`src/rtl/uart_rx_word_assembler_pkg.sv`:
```
// Shared definitions for the UART RX word assembler and its ASCII hex decoder.
// Contents: ASCII code points for hex digits and line terminators, FSM state
// encoding, and bit positions within the error flag register.
package uart_rx_word_assembler_pkg;

  localparam logic [7:0] ASCII_0    = 8'h30;
  localparam logic [7:0] ASCII_9    = 8'h39;
  localparam logic [7:0] ASCII_A_UP = 8'h41;
  localparam logic [7:0] ASCII_F_UP = 8'h46;
  localparam logic [7:0] ASCII_A_LO = 8'h61;
  localparam logic [7:0] ASCII_F_LO = 8'h66;
  localparam logic [7:0] ASCII_CR   = 8'h0D;
  localparam logic [7:0] ASCII_LF   = 8'h0A;

  typedef enum logic [1:0] {
    IDLE   = 2'd0,
    ACK    = 2'd1,
    DECODE = 2'd2
  } state_e;

  localparam int unsigned ERR_INVALID = 0;
  localparam int unsigned ERR_OVERRUN = 1;
  localparam int unsigned ERR_BITS    = 2;

endpackage

```
`src/rtl/hex_ascii_decoder.sv`:
```
// Combinational ASCII hex-digit decoder.
// Ports:
//   chr     - received character
//   nib     - decoded nibble value (0 when not a hex digit)
//   valid   - chr is 0-9, A-F or a-f
//   is_crlf - chr is CR or LF
module hex_ascii_decoder
  import uart_rx_word_assembler_pkg::*;
#(
  parameter int unsigned UART_Nbit = 8
) (
  input  logic [UART_Nbit-1:0] chr,
  output logic [3:0]           nib,
  output logic                 valid,
  output logic                 is_crlf
);

  always_comb begin
    nib     = 4'd0;
    valid   = 1'b0;
    is_crlf = (chr == ASCII_CR) || (chr == ASCII_LF);
    if (chr >= ASCII_0 && chr <= ASCII_9) begin
      valid = 1'b1;
      nib   = chr[3:0];
    end else if ((chr >= ASCII_A_UP && chr <= ASCII_F_UP) ||
                 (chr >= ASCII_A_LO && chr <= ASCII_F_LO)) begin
      // Letters start at x1 in their column, so +9 maps 'A'/'a' to 10.
      valid = 1'b1;
      nib   = chr[3:0] + 4'd9;
    end
  end

endmodule

```
`src/rtl/uart_rx_word_assembler.sv`:
```
// Assembles hex characters from the UART receiver into 32-bit words,
// least-significant nibble first.
// Ports:
//   clk, reset     - clock, asynchronous active-low reset
//   rx_byte        - received character, valid while rx_flag is high
//   rx_flag        - UART RX character-available flag
//   clr_rx_flag    - active-low acknowledge back to UART RX
//   clr_word_flag  - active-low software clear of word and error flags
//   word_out       - last completed word
//   word_flag_out  - word-ready in bit 0, zero-extended
//   err_flag_out   - bit0 invalid character, bit1 overrun, zero-extended
module uart_rx_word_assembler
  import uart_rx_word_assembler_pkg::*;
#(
  parameter int unsigned DATA_WIDTH = 32,
  parameter int unsigned UART_Nbit  = 8,
  parameter int unsigned NIBBLES    = DATA_WIDTH / 4
) (
  input  logic                  clk,
  input  logic                  reset,
  input  logic [UART_Nbit-1:0]  rx_byte,
  input  logic                  rx_flag,
  output logic                  clr_rx_flag,
  input  logic                  clr_word_flag,
  output logic [DATA_WIDTH-1:0] word_out,
  output logic [DATA_WIDTH-1:0] word_flag_out,
  output logic [DATA_WIDTH-1:0] err_flag_out
);

  localparam int unsigned CntW = (NIBBLES > 1) ? $clog2(NIBBLES) : 1;

  state_e                state_q, state_d;
  logic [UART_Nbit-1:0]  byte_q, byte_d;
  logic [DATA_WIDTH-1:0] shreg_q, shreg_d;
  logic [DATA_WIDTH-1:0] word_q, word_d;
  logic [CntW-1:0]       nib_cnt_q, nib_cnt_d;
  logic                  word_flag_q, word_flag_d;
  logic [ERR_BITS-1:0]   err_q, err_d;
  logic                  clr_rx_q, clr_rx_d;

  logic [3:0] dec_nib;
  logic       dec_valid;
  logic       dec_is_crlf;

  hex_ascii_decoder #(
    .UART_Nbit(UART_Nbit)
  ) u_dec (
    .chr    (byte_q),
    .nib    (dec_nib),
    .valid  (dec_valid),
    .is_crlf(dec_is_crlf)
  );

  always_comb begin
    state_d     = state_q;
    byte_d      = byte_q;
    shreg_d     = shreg_q;
    word_d      = word_q;
    nib_cnt_d   = nib_cnt_q;
    word_flag_d = word_flag_q;
    err_d       = err_q;
    clr_rx_d    = clr_rx_q;

    // Software clear is applied first so any set event below overrides it.
    if (!clr_word_flag) begin
      word_flag_d = 1'b0;
      err_d       = '0;
    end

    unique case (state_q)
      IDLE: begin
        if (rx_flag) begin
          byte_d   = rx_byte;
          clr_rx_d = 1'b0;
          state_d  = ACK;
        end
      end
      ACK: begin
        if (!rx_flag) begin
          clr_rx_d = 1'b1;
          state_d  = DECODE;
        end
      end
      DECODE: begin
        state_d = IDLE;
        if (word_flag_q) begin
          // Unread word pending: drop the byte, leave assembly state alone.
          err_d[ERR_OVERRUN] = 1'b1;
        end else if (dec_valid) begin
          shreg_d = {dec_nib, shreg_q[DATA_WIDTH-1:4]};
          if (nib_cnt_q == CntW'(NIBBLES - 1)) begin
            word_d      = shreg_d;
            word_flag_d = 1'b1;
            nib_cnt_d   = '0;
          end else begin
            nib_cnt_d = nib_cnt_q + CntW'(1);
          end
        end else if (dec_is_crlf && nib_cnt_q == '0) begin
          // Line terminator between words: ignored.
        end else begin
          err_d[ERR_INVALID] = 1'b1;
          nib_cnt_d          = '0;
        end
      end
      default: begin
        state_d  = IDLE;
        clr_rx_d = 1'b1;
      end
    endcase
  end

  always_ff @(posedge clk or negedge reset) begin
    if (!reset) begin
      state_q     <= IDLE;
      byte_q      <= '0;
      shreg_q     <= '0;
      word_q      <= '0;
      nib_cnt_q   <= '0;
      word_flag_q <= 1'b0;
      err_q       <= '0;
      clr_rx_q    <= 1'b1;
    end else begin
      state_q     <= state_d;
      byte_q      <= byte_d;
      shreg_q     <= shreg_d;
      word_q      <= word_d;
      nib_cnt_q   <= nib_cnt_d;
      word_flag_q <= word_flag_d;
      err_q       <= err_d;
      clr_rx_q    <= clr_rx_d;
    end
  end

  assign clr_rx_flag   = clr_rx_q;
  assign word_out      = word_q;
  assign word_flag_out = {{(DATA_WIDTH-1){1'b0}}, word_flag_q};
  assign err_flag_out  = {{(DATA_WIDTH-ERR_BITS){1'b0}}, err_q};

endmodule

```
`config.mk`:
```
export PLATFORM = ihp-sg13g2
export DESIGN_NAME = uart_rx_word_assembler
export DESIGN_NICKNAME = d
export VERILOG_FILES = /design/src/rtl/uart_rx_word_assembler_pkg.sv /design/src/rtl/hex_ascii_decoder.sv /design/src/rtl/uart_rx_word_assembler.sv
export SDC_FILE = /design/constraint.sdc
export NUM_CORES = 1
export LEC_CHECK = 0
export BUFFER_PORTS_ARGS = -buffer_cell sg13g2_buf_2
export CELL_PAD_IN_SITES_DETAIL_PLACEMENT = 2
export CELL_PAD_IN_SITES_GLOBAL_PLACEMENT = 2
export CORE_ASPECT_RATIO = 2
export CORE_UTILIZATION = 32
export CTS_CLUSTER_SIZE = 4
export DETAILED_ROUTE_END_ITERATION = 7
export MAX_ROUTING_LAYER = Metal4
export PLACE_DENSITY_LB_ADDON = 0.2
export SETUP_SLACK_MARGIN = 0.15
export SYNTH_ARGS = -nofsm -noshare
export SYNTH_HDL_FRONTEND = slang
export SYNTH_SLANG_ARGS = --single-unit
export TNS_END_PERCENT = 5
```
`constraint.sdc`:
```
create_clock -name clk -period 1.25 [get_ports clk]
set_clock_uncertainty 0.2 [all_clocks]
set_input_delay 0.25 -clock clk [delete_from_list [all_inputs] [get_ports clk]]
set_output_delay 0.25 -clock clk [all_outputs]
set_load 0.03 [all_outputs]
```
# Word level (Yosys, flattened, before mapping)
# Cells that the tools add are included.
# op_classes
bitwise_logic	2
muxes	24
eq_ne	8
magnitude_cmp	6
n_reduce_logical	14
addsub	2
# op_table
operator	count
$eq A8 B4 Y1 const B	2
$ge A8 B7 Y1 const B	2
$le A8 B7 Y1 const B	2
$mux W1	13
$mux W3	3
$reduce_and A3 Y1	3
$ge A8 B6 Y1 const B	1
$le A8 B6 Y1 const B	1
$mux W2	4
$mux W4	2
$ne A2 B2 Y1 const B	3
$add A4 B4 Y4 const B	1
$logic_and A1 B1 Y1	4
$pmux W2 S2	1
$reduce_and A2 Y1	2
$reduce_and A4 Y1	1
$add A3 B1 Y3 const B	1
$eq A3 B3 Y1 const B	1
$logic_not A3 Y1	1
$pmux W1 S3	1
$eq A2 B1 Y1 const B	1
$eq A2 B2 Y1 const B	1
$logic_not A2 Y1	1
$logic_or A1 B1 Y1	2
$not A1 Y1	2
# word_totals
inputBits	12
word_cells	64
output_inout_bits	97
ff_bits	81

# Logic depth before layout (Yosys ltp)
# Gate-level depths: netlist (run 1).
# depth
ltp_word	8
ltp_mapped	8
depth_no_buf	5

# Modules after synthesis
# Synthesis (run 1) repeated with hierarchy kept, for this count alone.
# hier_totals
hier_cells	284
hier_area_um2	6332.2
# modules_own_cells
mod	seq_area_each_um2	cells_each	area_each_um2	instances
uart_rx_word_assembler	3772.1	251	6018.3	1
hex_ascii_decoder	0.0	33	313.9	1

# Worst setup path after synthesis (run 1)
# Ideal clock, no wire load.
# synth_timing
kind	reg-to-reg
from	register byte_q[1]
to	register shreg_q[10]
n_path_buf	2
required_ps	928
path_stages_with_launch	7
setup_slack_ps	-128
t_arrival_ps	1056
cell_sequence	dfrbpq_1 -> buf_8 -> o21ai_1 -> nand4_1 -> a21oi_2 -> buf_8 -> mux2_1
# synth_between
elab_chain_len	6
# synth_lines
element	line	source
start: declaration	uart_rx_word_assembler.sv:33	logic [UART_Nbit-1:0] byte_q, byte_d;
start signal: assignment	uart_rx_word_assembler.sv:124	byte_q <= byte_d;
$ge A8 B7 Y1 (tied with other cells)	hex_ascii_decoder.sv:25	end else if ((chr >= ASCII_A_UP && chr <= ASCII_F_UP) ||
$logic_and A1 B1 Y1, on equally long branches	hex_ascii_decoder.sv:25, hex_ascii_decoder.sv:26	
$logic_or A1 B1 Y1	hex_ascii_decoder.sv:25	
$mux W1	hex_ascii_decoder.sv:25	
$mux W1 (*)	hex_ascii_decoder.sv:22	if (chr >= ASCII_0 && chr <= ASCII_9) begin
$reduce_and A3 Y1 (no line) (*)	--	
end signal: assignment	uart_rx_word_assembler.sv:125	shreg_q <= shreg_d;
end: declaration	uart_rx_word_assembler.sv:34	logic [DATA_WIDTH-1:0] shreg_q, shreg_d;
# Every way passes the cells marked *; elsewhere a longest branch is shown, timed or not.
# A chain may end at the register's enable or synchronous reset.

# Worst setup path after layout (run 1)
# layout_timing
from	register byte_q[2]
to	register word_q[6] (netlist: word_out[6])
# layout_between
elab_chain_len	6
# layout_lines
element	line	source
$ge A8 B7 Y1 (tied with other cells)	hex_ascii_decoder.sv:25	
$logic_and A1 B1 Y1, on equally long branches	hex_ascii_decoder.sv:25, hex_ascii_decoder.sv:26	
$logic_or A1 B1 Y1	hex_ascii_decoder.sv:25	
$mux W1	hex_ascii_decoder.sv:25	
$mux W1 (*)	hex_ascii_decoder.sv:22	
$reduce_and A4 Y1 (no line) (*)	--	
end signal: assignment	uart_rx_word_assembler.sv:126	word_q <= word_d;
end: declaration	uart_rx_word_assembler.sv:35	logic [DATA_WIDTH-1:0] word_q, word_d;
# Marks and branches as above.

==> reports/metrics.cfg, run 1 <==
[power_and_ir_drop]
ir_worst_vdd_mv = 9.72
power_uw = 6850
leakagePower_uw = 0.720
power_density_nw_per_um2 = 838

[setup_path]
path_buf_inv = 2
path_cells = or3_1 -> and4_1 -> o21ai_1 -> buf_2 -> buf_8 -> mux2_1
slowest_stage = dfrbpq_2
cp_data_required_time_ns = 1.22
critical_path.top_delay_family = simple AND/OR/NAND/NOR gates
endpoint_kind = flip-flop
crit_fanout = 8
critPathArrivalTime_ns = 1.30
critical_path_class = flip-flop to flip-flop
slowest_delay_ns = 0.20
r2r_setup_slack_ns = -0.07
start_kind = flip-flop

[synth]
yosysWarnings = 1
synth.ff_latch_count = 77
syn_avg_cell_area_um2 = 21.7
muxShareOfSynthArea_pct = 18.5
yosysSeqAreaShare_pct = 61.1
yosysTopAreaCell = dfrbpq_1
synth_xor_xnor_area_share_pct = 0
synth_top_area_share_pct = 61.1
synthCells = 285
synth-simple-area-share_pct = 6.73
synth.most_common_cell = dfrbpq_1
synth_ff_type = dfrbpq_1
netlist_area_um2 = 6170
synth-compound-area-share_pct = 3.58
synthTopCellsByArea = dfrbpq_1 (61%), mux2_1 (19%), buf_1 (7.5%), o21ai_1 (1.6%), buf_8 (1.5%)
synth_common_cells = dfrbpq_1 (77), buf_1 (64), mux2_1 (63), o21ai_1 (11), nor2_1 (9)
synth.distinct_cells = 26
synth_comb_area_leader = multiplexers

[sta]
hold_viol_final = 0
fin_setup_tns_ns = -2.79
min_period_over_period_pct = 106
setup_viol = 59
worst_pin_slew_ns = 0.223
drv_fanout = 1
maxSlewHeadroom_pct = 91.1
period_needed_ns = 1.32
fmax_mhz = 756
final_max_slew_viol_count = 0
worst_slack_ns = -0.0727
holdWs_ns = 0.0197
rsz0062_at_grt = yes

[drt]
wl_per_cell_um = 29.7
drtIter0Drc = 93
wl_metal4_um = 0
ant_nets = 0
routed_wl_um = 12200
dr.pass1.iters = 3
metal2Wirelength_um = 7580
metal3_length_um = 4630
drcViolationCount = 0
viasPerCell = 5.16
vias = 2120

[floorplanning]
die_area_um2 = 30800
rows = 51
die_y_um = 231
taps = 0
ios = 109
fp.dieW_um = 133
initial_core_util_pct = 32.7
core_area_um2 = 18900

[global_routing]
grt_max_degree = 17
grt_pass1_vias = 2478
grt_pass1_wl_um = 18500
overflow = 0
grt_usage_pct = 7.76
antenna_found_initial = 0

[clocking]
cts_made_buffers = 17
clockBufferDepth = 2
root_buffer = buf_8
h-tree-depth = 4
cts_tree = done
cts_sinks = 77
clk_latency_ns = 0.29
cts.clk_slew.worst_paths_ns = 0.03

[placement]
placed_area_um2 = 7050
port_buffers = 47
place_congestion = 0.644
dp_hpwl_um = 9610

[min_path]
hold_path_class = input pin to async pin

[layout]
final_util_pct = 43.3
fin_area_um2 = 8170
area_delta_synth_final_pct = 32.4
antenna_cells = 0
fin_nets = 422
drive_gt1_share_pct = 26.3

[run_status]
outcome = finished, violations left
violations = max-fanout violations, negative setup slack

[run]
maxCapViolCount = 0

[power breakdown]
group	internal [uW]	switching (uW)
clock network	1920	801
logic	221	309
registers	3520	73.4
[sequential cells by signal, indices dropped and copies added, names as in the netlist]
name / cells
word_out: 32
state_q: 2
err_q: 2
nib_cnt_q: 3
shreg_q: 28
byte_q: 8
clr_rx_flag: 1
word_flag_q: 1
[stage by stage]
step / setup slack [ns] / instances
2_1_floorplan: -0.0919 / 345
3_3_place_gp: -0.0844 / 373
3_5_place_dp: -0.119 / 373
4_1_cts: -0.0715 / 408
5_1_grt: -0.135 / 411
6_report: -0.0727 / 411
[layer usage]
layer	GRT usage (%)	share of wire (%)	up-vias
Metal1	-	-	1169
Metal2	15.5	62	951
Metal3	7.75	38	0
Metal4	0	0	0
Metal5	-	0	-
[area by class of cell]
cell class,instances,area (um2)
fillers,1182,10700
flip-flops and latches,77,3780
multi-input cells,131,1820
repair buffers,117,1340
clock buffers,17,749
tie cells,61,443
inverters,5,27.2
clock inverters,3,16.3
[placed cells by master (no fill, tap or decap), types with 10 or more instances in the layout]
cell type,count
tielo,61
buf_2,58
buf_8,17
o21ai_1,11
buf_16,16
dlygate4sd3_1,10
dfrbpq_1,72
buf_1,29
mux2_1,63
[repair_timing]
item,4_1_cts,5_1_grt
pin swaps,5,8
hold endpoints to repair,14,2
setup buffers,5,2
gates resized for setup,11,12
setup endpoints to repair,74,83
hold buffers,10,1
[worst paths after layout]
path | startpoint | cells past startpoint | endpoint
max | byte_q[2]$_DFFE_PN0P_ | 6 | word_out[6]$_DFFE_PN0P_
min | reset | 1 | word_out[29]$_DFFE_PN0P_
max reg2reg | byte_q[2]$_DFFE_PN0P_ | 6 | word_out[6]$_DFFE_PN0P_
min reg2reg | word_out[31]$_DFFE_PN0P_ | 2 | word_out[31]$_DFFE_PN0P_
max in group asynchronous | reset | 3 | word_out[15]$_DFFE_PN0P_
min in group clk | word_out[31]$_DFFE_PN0P_ | 2 | word_out[31]$_DFFE_PN0P_
[worst register-to-register path, stage delays in order, from the launching register on]
cell and delay, ns:
dfrbpq_2 0.20, or3_1 0.17, and4_1 0.11, o21ai_1 0.12, buf_2 0.14, buf_8 0.10, mux2_1 0.16
[logic make-up after synthesis]
group,Yosys count
DFF,77
buffers and inverters,76
muxes,63
and+or+nand+nor,45
AOI/OAI and AO/OA,23
other,1
Power figures use the tool's default switching activity.
==> run 2, diff against run 1 <==
--- a/config.mk
+++ b/config.mk
@@ -13,7 +13,7 @@
 export CTS_CLUSTER_SIZE = 4
 export DETAILED_ROUTE_END_ITERATION = 7
 export MAX_ROUTING_LAYER = Metal4
-export PLACE_DENSITY_LB_ADDON = 0.2
+export PLACE_DENSITY = 0.85
 export SETUP_SLACK_MARGIN = 0.15
 export SYNTH_ARGS = -nofsm -noshare
 export SYNTH_HDL_FRONTEND = slang
==> run 2 against run 1 <==
The flow still finishes with violations (max-fanout violations, negative setup slack); combinational power about the same; via count rose by 3.4%; sequential power hardly changed; flip-flop and latch count did not move; non-clock buffer count did not move; critical endpoint is now word_out[13]$_DFFE_PN0P_; largest cell class unchanged; largest power group unchanged.
==> reports/metrics.cfg, run 2 (synthesis results as in run 1) <==
[run_status]
outcome = finished, violations left
violations = max-fanout violations, negative setup slack

[sta]
worst_pin_slew_ns = 0.236  ; +0.0139 ns
maxSlewHeadroom_pct = 90.6  ; -0.55 points
rsz0062_at_grt = yes
holdWs_ns = 0.0253  ; +0.00565 ns
setup_viol = 62  ; +5.1%
drv_fanout = 1  ; unchanged
worst_slack_ns = -0.116  ; -0.0432 ns
hold_viol_final = 0  ; unchanged
final_max_slew_viol_count = 0  ; unchanged
fin_setup_tns_ns = -4.37  ; -1.58 ns
period_needed_ns = 1.37  ; +0.0432 ns
min_period_over_period_pct = 109  ; +3.5 points
fmax_mhz = 732  ; -3.2%

[clocking]
h-tree-depth = 4  ; unchanged
clk_latency_ns = 0.29  ; about the same
root_buffer = buf_8
cts_made_buffers = 17  ; unchanged
cts_sinks = 77  ; unchanged
clockBufferDepth = 2  ; unchanged
cts_tree = done
cts.clk_slew.worst_paths_ns = 0.03  ; about the same

[setup_path]
critPathArrivalTime_ns = 1.33  ; +0.03 ns
r2r-end = word_out[13]$_DFFE_PN0P_
r2r_setup_slack_ns = -0.12  ; -0.04 ns
cp_data_required_time_ns = 1.22  ; about the same
crit_fanout = 8  ; unchanged
worstRegToRegCells = 6  ; unchanged
start_kind = flip-flop
critical_path_class = flip-flop to flip-flop
endpoint_kind = flip-flop
r2r_start = byte_q[0]$_DFFE_PN0P_

[drt]
wl_metal4_um = 154  ; +154 um
routed_wl_um = 12800  ; +4.8%
metal3_length_um = 5130  ; +11%
metal2Wirelength_um = 7510  ; -0.92%
drcViolationCount = 0  ; unchanged
dr.pass1.iters = 4  ; +1
viasPerCell = 5.34  ; +3.4%
ant_nets = 0  ; unchanged
drtIter0Drc = 78  ; -16%
wl_per_cell_um = 31.1  ; +4.8%
vias = 2193  ; +3.4%

[placement]
port_buffers = 47  ; unchanged
place_ws_ns = -0.150  ; -0.0308 ns
place_congestion = 0.687  ; +6.6%
placed_area_um2 = 7080  ; +0.33%
dp_hpwl_um = 9850  ; +2.5%

[power_and_ir_drop]
switching_share_pct = 17.1  ; -0.19 points
internal-power_uw = 5660  ; about the same
power_uw = 6830  ; -0.28%
pwr-share-comb_pct = 7.8  ; about the same
p_seq_share_pct = 52.8  ; +0.3 points
ir_worst_vdd_mv = 6.13  ; -37%
p_clk_share_pct = 39.4  ; -0.3 points
p_switching_uw = 1170  ; -1.4%
leakagePower_uw = 0.722  ; +0.35%
power_density_nw_per_um2 = 829  ; -1.1%

[floorplanning]
core_area_um2 = 18900  ; unchanged
rows = 51  ; unchanged
fp.dieW_um = 133  ; unchanged
taps = 0  ; unchanged
ios = 109  ; unchanged
initial_core_util_pct = 32.7  ; unchanged
die_area_um2 = 30800  ; unchanged
die_y_um = 231  ; unchanged

[layout]
layout_commonest_cell = dfrbpq_1
layout_common_cells = dfrbpq_1 (69), mux2_1 (63), tielo (61), buf_2 (49), buf_1 (36)
fin_area_um2 = 8240  ; +0.80%
drive_gt1_share_pct = 26.5  ; +0.24 points
antenna_cells = 0  ; unchanged
area_delta_synth_final_pct = 33.4
fin_nets = 422  ; unchanged
largest_register_ffs = 32  ; unchanged

[global_routing]
grt_pass1_wl_um = 19300  ; +4.4%
grt_usage_pct = 8.06  ; +0.30 points
grtUsagemetal4_pct = 0.133  ; +0.13 points
grt_max_degree = 17  ; unchanged
grt_pass1_vias = 2546  ; +2.7%
metal3_usage_pct = 8.28  ; +0.53 points
antenna_found_initial = 0  ; unchanged
overflow = 0  ; unchanged
top_usage_layer = Metal2
globalRoutemetal2Util_pct = 15.7  ; +0.18 points

[run]
maxCapViolCount = 0  ; unchanged

[min_path]
hold_path_class = input pin to async pin

==> run 2: worst max-delay path by stage <==
stage	cells past startpoint	startpoint	slack, ns	to
after detailed placement	6	byte_q[6]$_DFFE_PN0P_	-0.15	word_out[29]$_DFFE_PN0P_
after global routing	6	byte_q[0]$_DFFE_PN0P_	-0.17	word_out[13]$_DFFE_PN0P_
final	6	byte_q[0]$_DFFE_PN0P_	-0.12	word_out[13]$_DFFE_PN0P_
after CTS	6	byte_q[1]$_DFFE_PN0P_	-0.09	word_out[13]$_DFFE_PN0P_
after floorplan	6	byte_q[1]$_DFFE_PN0P_	-0.09	shreg_q[10]$_DFFE_PN0P_
after global placement	6	byte_q[2]$_DFFE_PN0P_	-0.06	word_out[10]$_DFFE_PN0P_
==> run 2: worst max-delay path: stages (launching register included) <==
cell and delay, ns:
dfrbpq_2 0.20, or3_1 0.17, and4_1 0.09, o21ai_1 0.17, buf_8 0.15, buf_16 0.08, mux2_1 0.17
==> run 2: power by group through the flow <==
stage	clock network, uW	logic [uW]	registers (uW)
global route	2830	578	3620
CTS	2720	496	3600
detailed placement	0	458	3610
global placement	0	439	3610
floorplan	0	324	3610
finish	2690	532	3600
==> run 2: layer usage <==
metal	vias up	share of wire, %
Metal5	-	0
Metal4	0	1.2
Metal3	17	40
Metal2	995	59
Metal1	1181	-
==> run 2: what timing repair did <==
action / CTS / global route
hold endpoints to repair: 14 / 2
pin swaps: 12 / 10
endpoints found under the setup margin: 75 / 88
setup buffers: 5 / 3
hold buffers: 10 / 1
resized for setup: 16 / 17
==> run 2: final cells by class <==
| class | count | area, um2 |
|---|---|---|
| inverters | 5 | 27.2 |
| tie cells | 61 | 443 |
| repair buffers | 117 | 1380 |
| multi-input cells | 131 | 1840 |
| clock inverters | 3 | 16.3 |
| fillers | 1157 | 10600 |
| clock buffers | 17 | 749 |
| flip-flops and latches | 77 | 3790 |
==> run 2: through the flow <==
step,util (%),instances
CTS,43.1,407
detailed placement,37.5,372
global placement,37.5,372
floorplan,-,345
global route,43.6,411
finish,43.6,411
==> run 3, diff against run 2 <==
--- a/config.mk
+++ b/config.mk
@@ -6,14 +6,14 @@
 export NUM_CORES = 1
 export LEC_CHECK = 0
 export BUFFER_PORTS_ARGS = -buffer_cell sg13g2_buf_2
-export CELL_PAD_IN_SITES_DETAIL_PLACEMENT = 2
+export CELL_PAD_IN_SITES_DETAIL_PLACEMENT = 1
 export CELL_PAD_IN_SITES_GLOBAL_PLACEMENT = 2
 export CORE_ASPECT_RATIO = 2
 export CORE_UTILIZATION = 32
 export CTS_CLUSTER_SIZE = 4
 export DETAILED_ROUTE_END_ITERATION = 7
 export MAX_ROUTING_LAYER = Metal4
-export PLACE_DENSITY = 0.85
+export PLACE_DENSITY = 0.73
 export SETUP_SLACK_MARGIN = 0.15
 export SYNTH_ARGS = -nofsm -noshare
 export SYNTH_HDL_FRONTEND = slang
==> run 3 against run 2 <==
Non-clock buffer count increased by 1; global-route usage decreased by 0.68 points; register-to-register slack about the same; cell area increased by 0.31%; highest routed layer unchanged; via count decreased by 3.1%; die area unchanged; worst hold slack improved by 0.074 ns; fmax increased by 0.54%; clock power about the same; total power increased by 0.12%; the run still ends with max-fanout violations, negative setup slack unresolved; critical endpoint is now shreg_q[12]$_DFFE_PN0P_; critical path depth unchanged.
==> reports/metrics.cfg, run 3 (synthesis results as in run 1) <==
[floorplanning]
taps = 0  ; unchanged
ios = 109  ; unchanged
rows = 51  ; unchanged
core_area_um2 = 18900  ; unchanged
die_y_um = 231  ; unchanged
die_area_um2 = 30800  ; unchanged
initial_core_util_pct = 32.7  ; unchanged
fp.dieW_um = 133  ; unchanged

[global_routing]
grt_pass1_vias = 2394  ; -6.0%
globalRoutemetal2Util_pct = 14.6  ; -1.1 points
grt_max_degree = 17  ; unchanged
antenna_found_initial = 0  ; unchanged
top_usage_layer = Metal2
metal3_usage_pct = 7.49  ; -0.79 points
grt_usage_pct = 7.38  ; -0.68 points
grtUsagemetal4_pct = 0  ; -0.13 points
overflow = 0  ; unchanged
grt_pass1_wl_um = 17800  ; -7.5%

[drt]
metal3_length_um = 4760  ; -7.2%
drcViolationCount = 0  ; unchanged
metal2Wirelength_um = 6700  ; -11%
vias = 2126  ; -3.1%
ant_nets = 0  ; unchanged
wl_metal4_um = 97  ; -37%
routed_wl_um = 11600  ; -9.7%
drtIter0Drc = 114  ; +46%
wl_per_cell_um = 28.0  ; -9.9%
viasPerCell = 5.16  ; -3.3%
dr.pass1.iters = 4  ; unchanged

[layout]
largest_register_ffs = 32  ; unchanged
layout_common_cells = dfrbpq_1 (73), mux2_1 (63), tielo (61), buf_2 (53), buf_1 (31)
fin_nets = 423  ; +0.24%
final_util_pct = 43.8  ; +0.13 points
drive_gt1_share_pct = 26.9  ; +0.42 points
area_delta_synth_final_pct = 33.8
layout_commonest_cell = dfrbpq_1
antenna_cells = 0  ; unchanged

[setup_path]
start_kind = flip-flop
cp_data_required_time_ns = 1.22  ; about the same
crit_fanout = 6  ; -2
critical_path_class = flip-flop to flip-flop
endpoint_kind = flip-flop
critPathArrivalTime_ns = 1.33  ; about the same

[sta]
setup_viol = 61  ; -1.6%
rsz0062_at_grt = yes
fmax_mhz = 736  ; +0.54%
worst_slack_ns = -0.108  ; +0.00740 ns
hold_viol_final = 0  ; unchanged
worst_pin_slew_ns = 0.200  ; -0.0364 ns
maxSlewHeadroom_pct = 92.0  ; +1.5 points
period_needed_ns = 1.36  ; -0.00740 ns
final_max_slew_viol_count = 0  ; unchanged
min_period_over_period_pct = 109  ; -0.59 points
drv_fanout = 1  ; unchanged

[clocking]
cts_tree = done
cts_sinks = 77  ; unchanged
clk_latency_ns = 0.29  ; about the same
h-tree-depth = 4  ; unchanged
cts.clk_slew.worst_paths_ns = 0.03  ; about the same
clockBufferDepth = 2  ; unchanged
root_buffer = buf_8
cts_made_buffers = 17  ; unchanged

[run_status]
violations = max-fanout violations, negative setup slack
outcome = finished, violations left

[placement]
dp_hpwl_um = 9200  ; -6.6%
place_ws_ns = -0.119  ; +0.0311 ns
port_buffers = 47  ; unchanged
place_congestion = 0.673  ; -2.1%

[power_and_ir_drop]
ir_worst_vdd_mv = 6.88  ; +12%
power_density_nw_per_um2 = 827  ; -0.19%
power_uw = 6830  ; +0.12%
leakagePower_uw = 0.699  ; -3.3%

[run]
maxCapViolCount = 0  ; unchanged

[min_path]
hold_path_class = flip-flop to flip-flop

## run 3: cell type report
cell class | count | area, um2
fillers | 1207 | 10600
flip-flops and latches | 77 | 3780
clock inverters | 3 | 16.3
tie cells | 61 | 443
repair buffers | 118 | 1400
inverters | 5 | 27.2
clock buffers | 17 | 749
multi-input cells | 131 | 1840
## run 3: metrics by stage
stage          hold WS, ns  instances  area (um2)  setup TNS, ns
2_1_floorplan       0.0441        345        6640          -3.79
3_3_place_gp        0.0792        377        7070          -2.60
3_5_place_dp        0.0935        377        7070          -4.45
4_1_cts             0.0980        410        8140          -3.70
5_1_grt              0.123        412        8260          -9.03
6_report            0.0991        412        8260          -4.11
## run 3: timing repair
action | in CTS | in global routing
gates cloned | 0 | 0
gates resized for setup | 14 | 24
setup buffers | 2 | 1
endpoints found under the hold margin | 17 | 2
hold buffers | 11 | 1
setup endpoints to repair | 74 | 95
pin swaps | 9 | 9
## run 3: path summary, 6_finish.rpt
path	slack (ns)	start	depth (start not counted)	endpoint
max in group asynchronous	0.20	reset	4	word_out[22]$_DFFE_PN0P_
worst max register to register	-0.11	byte_q[2]$_DFFE_PN0P_	6	shreg_q[12]$_DFFE_PN0P_
worst min register to register	0.1	word_out[28]$_DFFE_PN0P_	2	word_out[28]$_DFFE_PN0P_
min in group asynchronous	0.36	reset	2	word_out[15]$_DFFE_PN0P_
worst min-delay path	0.1	word_out[28]$_DFFE_PN0P_	2	word_out[28]$_DFFE_PN0P_
worst max-delay path	-0.11	byte_q[2]$_DFFE_PN0P_	6	shreg_q[12]$_DFFE_PN0P_
## run 3: per-layer routing
metal | part of all wire, % | up-vias
Metal2 | 58 | 936
Metal5 | 0 | -
Metal1 | - | 1179
Metal3 | 41 | 11
Metal4 | 0.84 | 0
## run 3: worst max-delay path, cell delays in order (launching register included)
cell and delay (ns):
dfrbpq_2 0.20, o21ai_1 0.14, nand4_1 0.18, a21oi_2 0.17
buf_8 0.12, buf_8 0.08, mux2_1 0.15
## run 3: where the power goes
group          switching, uW  internal, uW
Combinational            300           223
Clock                    787          1920
Sequential              82.1          3520
